### config.mk
export PLATFORM = asap7
export DESIGN_NAME = branch_pht_predictor_flat
export DESIGN_NICKNAME = d
export VERILOG_FILES = /design/src/rtl/branch_pht_predictor_if.sv /design/src/rtl/branch_pht_predictor.sv /design/src/flat_wrapper.sv
export SDC_FILE = /design/constraint.sdc
export NUM_CORES = 1
export LEC_CHECK = 0
export BUFFER_PORTS_ARGS = -buffer_cell BUFx2_ASAP7_75t_R
export CORE_MARGIN = 0.5
export CORE_UTILIZATION = 48
export CORNER = TC
export CTS_CLUSTER_DIAMETER = 8
export DETAILED_ROUTE_END_ITERATION = 12
export GPL_ROUTABILITY_DRIVEN = 0
export GPL_TIMING_DRIVEN = 0
export PLACE_DENSITY = 0.74
export SETUP_SLACK_MARGIN = 2.0
export SLEW_MARGIN = 30
export SYNTH_ARGS = -nofsm -noshare
export SYNTH_HDL_FRONTEND = slang
export SYNTH_SLANG_ARGS = --single-unit
### constraint.sdc
# times in ps, capacitances in fF
create_clock -name clk -period 620 [get_ports clk]
set_input_delay 124 -clock clk [delete_from_list [all_inputs] [get_ports clk]]
set_output_delay 124 -clock clk [all_outputs]
set_load 1 [all_outputs]
### src/rtl/branch_pht_predictor_if.sv
// Pipeline-side bundle of the branch predictor: ID lookup, EX resolve and perf readout.
interface branch_pht_predictor_if #(
    parameter int unsigned IDX_W  = 4,
    parameter int unsigned PERF_W = 32
);
    logic              id_branch;
    logic [31:0]       id_pc;
    logic [IDX_W-1:0]  id_idx;
    logic              pred;
    logic              ex_branch;
    logic              ex_taken;
    logic              ex_pred;
    logic [IDX_W-1:0]  ex_idx;
    logic              fail;
    logic              flush;
    logic [PERF_W-1:0] perf_branches;
    logic [PERF_W-1:0] perf_misses;

    modport master (
        output id_branch, id_pc, ex_branch, ex_taken, ex_pred, ex_idx,
        input  id_idx, pred, fail, flush, perf_branches, perf_misses
    );

    modport slave (
        input  id_branch, id_pc, ex_branch, ex_taken, ex_pred, ex_idx,
        output id_idx, pred, fail, flush, perf_branches, perf_misses
    );
endinterface

### src/rtl/branch_pht_predictor.sv
// Gshare/bimodal PHT branch predictor: predicts in ID, trains in EX, flags flush and
// keeps resolved-branch / misprediction counters.
module branch_pht_predictor #(
    parameter int unsigned CNT_W      = 2,
    parameter int unsigned IDX_W      = 4,
    parameter int unsigned GHR_W      = 4,
    parameter int unsigned INIT_TAKEN = 1,
    parameter int unsigned PERF_W     = 32
) (
    input  logic                   clk,
    input  logic                   rst,
    branch_pht_predictor_if.slave  bus
);
    localparam int unsigned ENTRIES = 1 << IDX_W;
    localparam int unsigned GHR_N   = (GHR_W > 0) ? GHR_W : 1;
    localparam logic [CNT_W-1:0] CNT_MAX  = '1;
    localparam logic [CNT_W-1:0] CNT_INIT = (INIT_TAKEN != 0) ? CNT_MAX : '0;

    logic [CNT_W-1:0]  pht [ENTRIES];
    logic [GHR_N-1:0]  ghr;
    logic [PERF_W-1:0] branches;
    logic [PERF_W-1:0] misses;

    logic [IDX_W-1:0]  hash;
    logic [IDX_W-1:0]  idx;
    logic [CNT_W-1:0]  cnt;
    logic [CNT_W-1:0]  upd_cur;
    logic [CNT_W-1:0]  upd_next;
    logic              raw;
    logic              fail;
    logic              pred;

    // GHR folds into the low index bits; bimodal mode keeps the raw PC index.
    generate
        if (GHR_W > 0) begin : g_gshare
            assign hash = IDX_W'(ghr);
        end else begin : g_bimodal
            logic unused_ghr;
            assign hash       = '0;
            assign unused_ghr = ^ghr;
        end
    endgenerate

    logic unused_pc;
    assign unused_pc = ^{bus.id_pc[31:IDX_W+2], bus.id_pc[1:0]};

    assign idx  = bus.id_pc[IDX_W+1:2] ^ hash;
    assign cnt  = pht[idx];
    assign raw  = cnt[CNT_W-1];
    assign fail = bus.ex_branch & (bus.ex_taken ^ bus.ex_pred);

    // A mispredict flushes the ID instruction anyway, so steer it with the resolved outcome.
    always_comb begin
        pred = 1'b0;
        if (bus.id_branch) begin
            pred = fail ? bus.ex_taken : raw;
        end
    end

    always_comb begin
        upd_cur  = pht[bus.ex_idx];
        upd_next = upd_cur;
        if (bus.ex_taken) begin
            if (upd_cur != CNT_MAX) upd_next = upd_cur + CNT_W'(1);
        end else begin
            if (upd_cur != '0) upd_next = upd_cur - CNT_W'(1);
        end
    end

    always_ff @(posedge clk) begin
        if (!rst) begin
            for (int unsigned i = 0; i < ENTRIES; i++) begin
                pht[i] <= CNT_INIT;
            end
            ghr      <= '0;
            branches <= '0;
            misses   <= '0;
        end else if (bus.ex_branch) begin
            pht[bus.ex_idx] <= upd_next;
            ghr             <= GHR_N'({ghr, bus.ex_taken});
            branches        <= branches + PERF_W'(1);
            if (fail) misses <= misses + PERF_W'(1);
        end
    end

    assign bus.id_idx        = idx;
    assign bus.pred          = pred;
    assign bus.fail          = fail;
    assign bus.flush         = fail | pred;
    assign bus.perf_branches = branches;
    assign bus.perf_misses   = misses;
endmodule

### src/flat_wrapper.sv
// flat-port wrapper written by rule: the top's interface ports become plain ports
module branch_pht_predictor_flat 
#(
    parameter int unsigned CNT_W      = 2,
    parameter int unsigned IDX_W      = 4,
    parameter int unsigned GHR_W      = 4,
    parameter int unsigned INIT_TAKEN = 1,
    parameter int unsigned PERF_W     = 32
)
  (clk, rst, bus_id_branch, bus_id_pc, bus_ex_branch, bus_ex_taken, bus_ex_pred, bus_ex_idx, bus_id_idx, bus_pred, bus_fail, bus_flush, bus_perf_branches, bus_perf_misses);
  branch_pht_predictor_if #(.IDX_W(IDX_W), .PERF_W(PERF_W)) bus_i ();
  input  logic clk;
  input  logic rst;
  input wire logic [$bits(bus_i.id_branch)-1:0] bus_id_branch;
  input wire logic [$bits(bus_i.id_pc)-1:0] bus_id_pc;
  input wire logic [$bits(bus_i.ex_branch)-1:0] bus_ex_branch;
  input wire logic [$bits(bus_i.ex_taken)-1:0] bus_ex_taken;
  input wire logic [$bits(bus_i.ex_pred)-1:0] bus_ex_pred;
  input wire logic [$bits(bus_i.ex_idx)-1:0] bus_ex_idx;
  output wire logic [$bits(bus_i.id_idx)-1:0] bus_id_idx;
  output wire logic [$bits(bus_i.pred)-1:0] bus_pred;
  output wire logic [$bits(bus_i.fail)-1:0] bus_fail;
  output wire logic [$bits(bus_i.flush)-1:0] bus_flush;
  output wire logic [$bits(bus_i.perf_branches)-1:0] bus_perf_branches;
  output wire logic [$bits(bus_i.perf_misses)-1:0] bus_perf_misses;
  assign bus_i.id_branch = bus_id_branch;
  assign bus_i.id_pc = bus_id_pc;
  assign bus_i.ex_branch = bus_ex_branch;
  assign bus_i.ex_taken = bus_ex_taken;
  assign bus_i.ex_pred = bus_ex_pred;
  assign bus_i.ex_idx = bus_ex_idx;
  assign bus_id_idx = bus_i.id_idx;
  assign bus_pred = bus_i.pred;
  assign bus_fail = bus_i.fail;
  assign bus_flush = bus_i.flush;
  assign bus_perf_branches = bus_i.perf_branches;
  assign bus_perf_misses = bus_i.perf_misses;
  branch_pht_predictor #(.CNT_W(CNT_W), .IDX_W(IDX_W), .GHR_W(GHR_W), .INIT_TAKEN(INIT_TAKEN), .PERF_W(PERF_W)) u_core (.clk(clk), .rst(rst), .bus(bus_i));
endmodule
* Word-level counts from Yosys, hierarchy flattened *
Memory sizes are Yosys's and may differ from the RTL's.
Cells that the tools add are included.

operators by class
  bitwise operators = 4
  multiply operators = 0
  $lt $le $gt $ge = 0
  add/subtract/negate cells = 4
  divide/modulo/power cells = 0
  reductions and logical operators = 3
  eq/ne operators = 1
  shift operators = 0
  muxes and demuxes = 12

operators with widths
  operator               count
  $add 32x1->32 const B  2
  $mux 2                 4
  $mux 1                 7
  $mux 4                 1
  $xor 4x4->4            1
  $add 2x1->2 const B    1
  $ne 2x2->1 const B     1
  $reduce_and 2->1       1
  $reduce_bool 2->1      1
  $reduce_or 2->1        1
  $sub 2x1->2 const B    1
  $and 1x1->1            1
  $or 1x1->1             1
  $xor 1x1->1            1

storage, ports and cells
  word-level logic and storage cells = 28
  memory bits (read-only) = 0
  memories kept = 1
  bits in latches = 0
  RAM bits = 32
  bits in registers = 68

memories
  name        words  bits a word  read ports  clocked after memory_dff  write ports  line                        text
  u_core.pht  16     2            2           0                         16           branch_pht_predictor.sv:19  logic [CNT_W-1:0] pht [ENTRIES];

* Longest topological paths before layout *
  word-level depth = 5
  gate-level depth with buffers = 8
  mapped depth without buffers = 7

* Least setup slack after synthesis *
OpenSTA, ideal clock, no wires.

  path type = in2out
  start = input bus_id_pc[3]
  end = output bus_flush
  arrival = 319.1 ps
  setup slack = 176.9 ps
  path buffers = 0
  stages on the path = 7
  cell sequence = XOR2x2 INVx1 OR2x2 OA33x2 AND3x1 AO221x1 OAI21x1

between the ends
  longest elaborated chain between the ends = 5

RTL lines
  item               line                        text
  from (decl)        flat_wrapper.sv:15          input wire logic [$bits(bus_i.id_pc)-1:0] bus_id_pc;
  $xor 4x4->4        branch_pht_predictor.sv:47  assign idx = bus.id_pc[IDX_W+1:2] ^ hash;
  net bus_id_idx[1]  flat_wrapper.sv:20          output wire logic [$bits(bus_i.id_idx)-1:0] bus_id_idx;
  $mem_v2 16x2       n/a
  $mux 1             branch_pht_predictor.sv:56  pred = fail ? bus.ex_taken : raw;
  $mux 1             branch_pht_predictor.sv:55  if (bus.id_branch) begin
  $or 1x1->1         branch_pht_predictor.sv:89  assign bus.flush = fail | pred;
  to (decl)          flat_wrapper.sv:23          output wire logic [$bits(bus_i.flush)-1:0] bus_flush;

The timed path passes the listed nets, and every way through them passes these cells.

* Worst setup path in the final report *
  start = input bus_id_pc[3]
  end = output bus_pred

between the ends
  longest elaborated chain between the ends = 4

RTL lines
  item          line                        text
  $xor 4x4->4   branch_pht_predictor.sv:47
  $mem_v2 16x2  n/a
  $mux 1        branch_pht_predictor.sv:56
  $mux 1        branch_pht_predictor.sv:55
  to (decl)     flat_wrapper.sv:21          output wire logic [$bits(bus_i.pred)-1:0] bus_pred;

No other way between the ends.

==> flow_summary.yaml <==
sta:
  skew_ps: 5.47
  finalMaxSlewViolations: 0
  finalWorstSetupSlack_ps: 128
  max_freq_ghz: 2.03
  finalHoldViolCount: 0
  grt_setup_unrepaired: "no"
  fin_crit_sh: 0.793
  setup_viol: 0
  min_period_ps: 492
  maxSlewHeadroom: 0.789
  worst_pin_slew_ps: 67.6
  tns_ps: 0
critical_path:
  slowest_stage: "OA33x2"
  worstSetupPathType: "input port to output port"
  startpoint_type: "input port"
  cp_top_family: "compound AO/OA/AOI/OAI gates"
  cp.arrival_ps: 368
  cp_cell_sequence: "BUFx2 -> XOR2x2 -> INVx1 -> OR2x2 -> OA33x2 -> AND3x1 -> AO221x1 -> OAI22x1 -> BUFx2"
  cp-end-kind: "output port"
  path_max_fanout: 5
  cp_data_required_time_ps: 496
  cpMostUsedCell: "BUFx2"
  crit_buf_inv: 3
  slowest_delay_ps: 40
pwr:
  power.density_nw_per_um2: 3820
  internal-power_mw: 0.246
  power_frac_seq: 0.579
  combPwrFrac: 0.127
  pwr-share-clk: 0.294
  worst_ir_drop_vdd_mv: 1.45
  p_leak_nw: 85.3
  p_sw_frac: 0.267
  netSwitchingPower_mw: 0.0898
detailed_routing:
  via_per_inst: 6.82
  wl_um: 1470
  vias: 5636
  drt_iter0_drc: 98
  drtPass1Iterations: 4
  drc: 0
  routedWlPerCell_um: 1.78
  detail-route-antenna-nets: 0
floorplan:
  core-area_um2: 161
  dieArea_um2: 189
  die_w_um: 13.7
  num_io_pins: 113
  fp.dieH_um: 13.7
  row_count: 47
  initial_utilization: 0.484
clock_network:
  cts_setup_buffers: 0
  clockRootBuffer: "BUFx4"
  cts_buffers: 9
  clk_pin_slew_worst_paths_ps: 28
  h-tree-depth: 3
  cts_tree: "built"
  cts.repair.resized: 0
  clock-sinks: 100
  cts_hold_buffers: 0
  clock_latency_ps: 68
  ctsLongestPathBuffers: 2
final_layout:
  syn2layout_area_growth_pct: 13.0
  diodes: 0
  layout-drive-gt1-share: 0.378
  fin_cells: 826
  fill_cells: 877
  num-nets-final: 770
grt:
  grt_start_max_net_pins: 16
  grt_pass1_vias: 5246
  grt_overflow: 0
  track_usage: 0.0964
  grt_pass1_wl_um: 2400
logic_synthesis:
  yosys_warnings: 1
  ys_ff_latch: 100
  ys_types: 32
  postSynthAreaPerCell_um2: 0.123
  syn-cell-area_um2: 77.9
  syn_nets: 678
  synthCells: 636
  synth_seq_area_share: 0.374
placed_design:
  dp_cells: 811
  io_buffers: 81
  hpwl_um: 1130
  dp_slack_ps: 128
run_status:
  outcome: "completed"
worst_hold_path:
  hold_class: "flip-flop to flip-flop"
job:
  maxCapViolations: 0
==> per-layer routing <==
metal  GRT usage  routed length [um]
M2         0.223                 592
M3         0.184                 701
M4        0.0354                 126
M5        0.0280                  51
M6             0                   0
M7             0                   0
==> layout make-up <==
| class | count | area (um^2) | share of cell area |
|---|---|---|---|
| buffer | 26 | 2.00 | 0.0227 |
| clock buffer | 12 | 1.18 | 0.0134 |
| clock inverter | 3 | 0.277 | 0.00315 |
| inverter | 108 | 4.72 | 0.0537 |
| multi-input combinational | 402 | 42.1 | 0.478 |
| sequential | 100 | 29.2 | 0.331 |
| tap | 94 | 2.74 | 0.0311 |
| timing repair buffer | 81 | 5.90 | 0.0671 |
==> placed cells by master, fill, tap and decap left out, types with 2 or more instances in the layout <==
master    count
INVx1       108
BUFx2       106
DFFHQNx1    100
AND2x2       53
AND3x1       50
NAND2x1      48
OR3x1        41
XNOR2x2      30
OAI21x1      29
OA211x2      19
AO21x1       19
OA21x2       19
OR4x1        17
OR2x2        15
OR5x1        11
NOR2x1        9
BUFx4         9
XNOR2x1       6
OA33x2        5
AOI21x1       4
AO221x1       4
OR4x2         4
XOR2x2        3
AND4x1        3
NOR3x1        3
AND2x4        3
BUFx3         2
AOI211x1      2
MAJx2         2
INVx5         2
==> per-stage QoR <==
step	util	total power [mW]	cell area [um^2]	hold WS [ps]
detailed placement	0.538	0.246	86.6	69.2
global route	0.547	0.345	88.0	70.6
finish	0.547	0.336	88.0	68.8
CTS	0.547	0.338	88.0	68.7
floorplan	-	0.236	77.9	66.9
global placement	0.538	0.245	86.6	68.9
==> synth_stat cells <==
cell type / instances / share of area
OA21x2: 19 / 0.025
XNOR2x2: 30 / 0.062
OA33x2: 5 / 0.0094
MAJx2: 2 / 0.0034
OR4x1: 17 / 0.022
OA221x2: 1 / 0.0030
BUFx6f: 1 / 0.0019
OAI22x1: 1 / 0.0019
AO221x1: 4 / 0.0075
BUFx3: 2 / 0.0022
OR2x2: 15 / 0.017
OA22x2: 1 / 0.0019
NAND2x1: 48 / 0.054
XNOR2x1: 6 / 0.013
NOR2x1: 9 / 0.010
AOI21x1: 4 / 0.0060
OR5x1: 11 / 0.016
AND2x4: 3 / 0.0056
AND3x1: 50 / 0.056
NOR3x1: 3 / 0.0062
AO21x1: 19 / 0.021
DFFHQNx1: 100 / 0.37
OAI21x1: 29 / 0.043
BUFx2: 23 / 0.022
AND2x2: 53 / 0.059
OA211x2: 19 / 0.028
INVx1: 108 / 0.061
XOR2x2: 3 / 0.0062
OR3x1: 41 / 0.046
OR4x2: 4 / 0.0060
AOI211x1: 2 / 0.0045
AND4x1: 3 / 0.0039
==> path summary, 6_finish.rpt <==
check	from	endpoint	slack, ps	depth (start not counted)
setup reg to reg	u_core.bus.perf_misses[10]	u_core.bus.perf_misses[29]	263	7
hold / removal	u_core.bus.perf_branches[3]	u_core.bus.perf_branches[3]	69	2
setup / recovery	bus_id_pc[3]	bus_pred	128	9
hold reg to reg	u_core.bus.perf_branches[3]	u_core.bus.perf_branches[3]	69	2
==> state kept, by name, summed over array words and instances, names as in the netlist <==
signal and count:
u_core.pht 32, u_core.bus.perf_branches 32, u_core.bus.perf_misses 32, u_core.ghr 4
==> cell families (layout without fill, tap and decap cells) <==
group                    after synthesis  count (layout)  share of synthesized area
AND/OR/NAND/NOR                      257             257                      0.303
XOR/XNOR                              39              39                     0.0814
buffers and inverters                134             230                     0.0862
AO/OA/AOI/OAI                        104             104                      0.152
flip-flops                           100             100                      0.374
adder cells (fa/ha/maj)                2               2                    0.00337
==> worst reg2reg max path: cells and delay by family (launching register included) <==
family                    cells  stage delay, ps
xor gates and xnor gates      1              16
buffers and inverters         1              26
and+or+nand+nor               5             234
DFF                           1              72
==> power groups by stage <==
stage	Sequential [mW]	Clock [mW]	Combinational, mW
final	0.195	0.0987	0.0427
after global routing	0.195	0.105	0.0449
after CTS	0.195	0.100	0.0428
after detailed placement	0.203	0	0.0427
after global placement	0.203	0	0.0423
after floorplan	0.203	0	0.0338
Power figures use the tool's default switching activity.
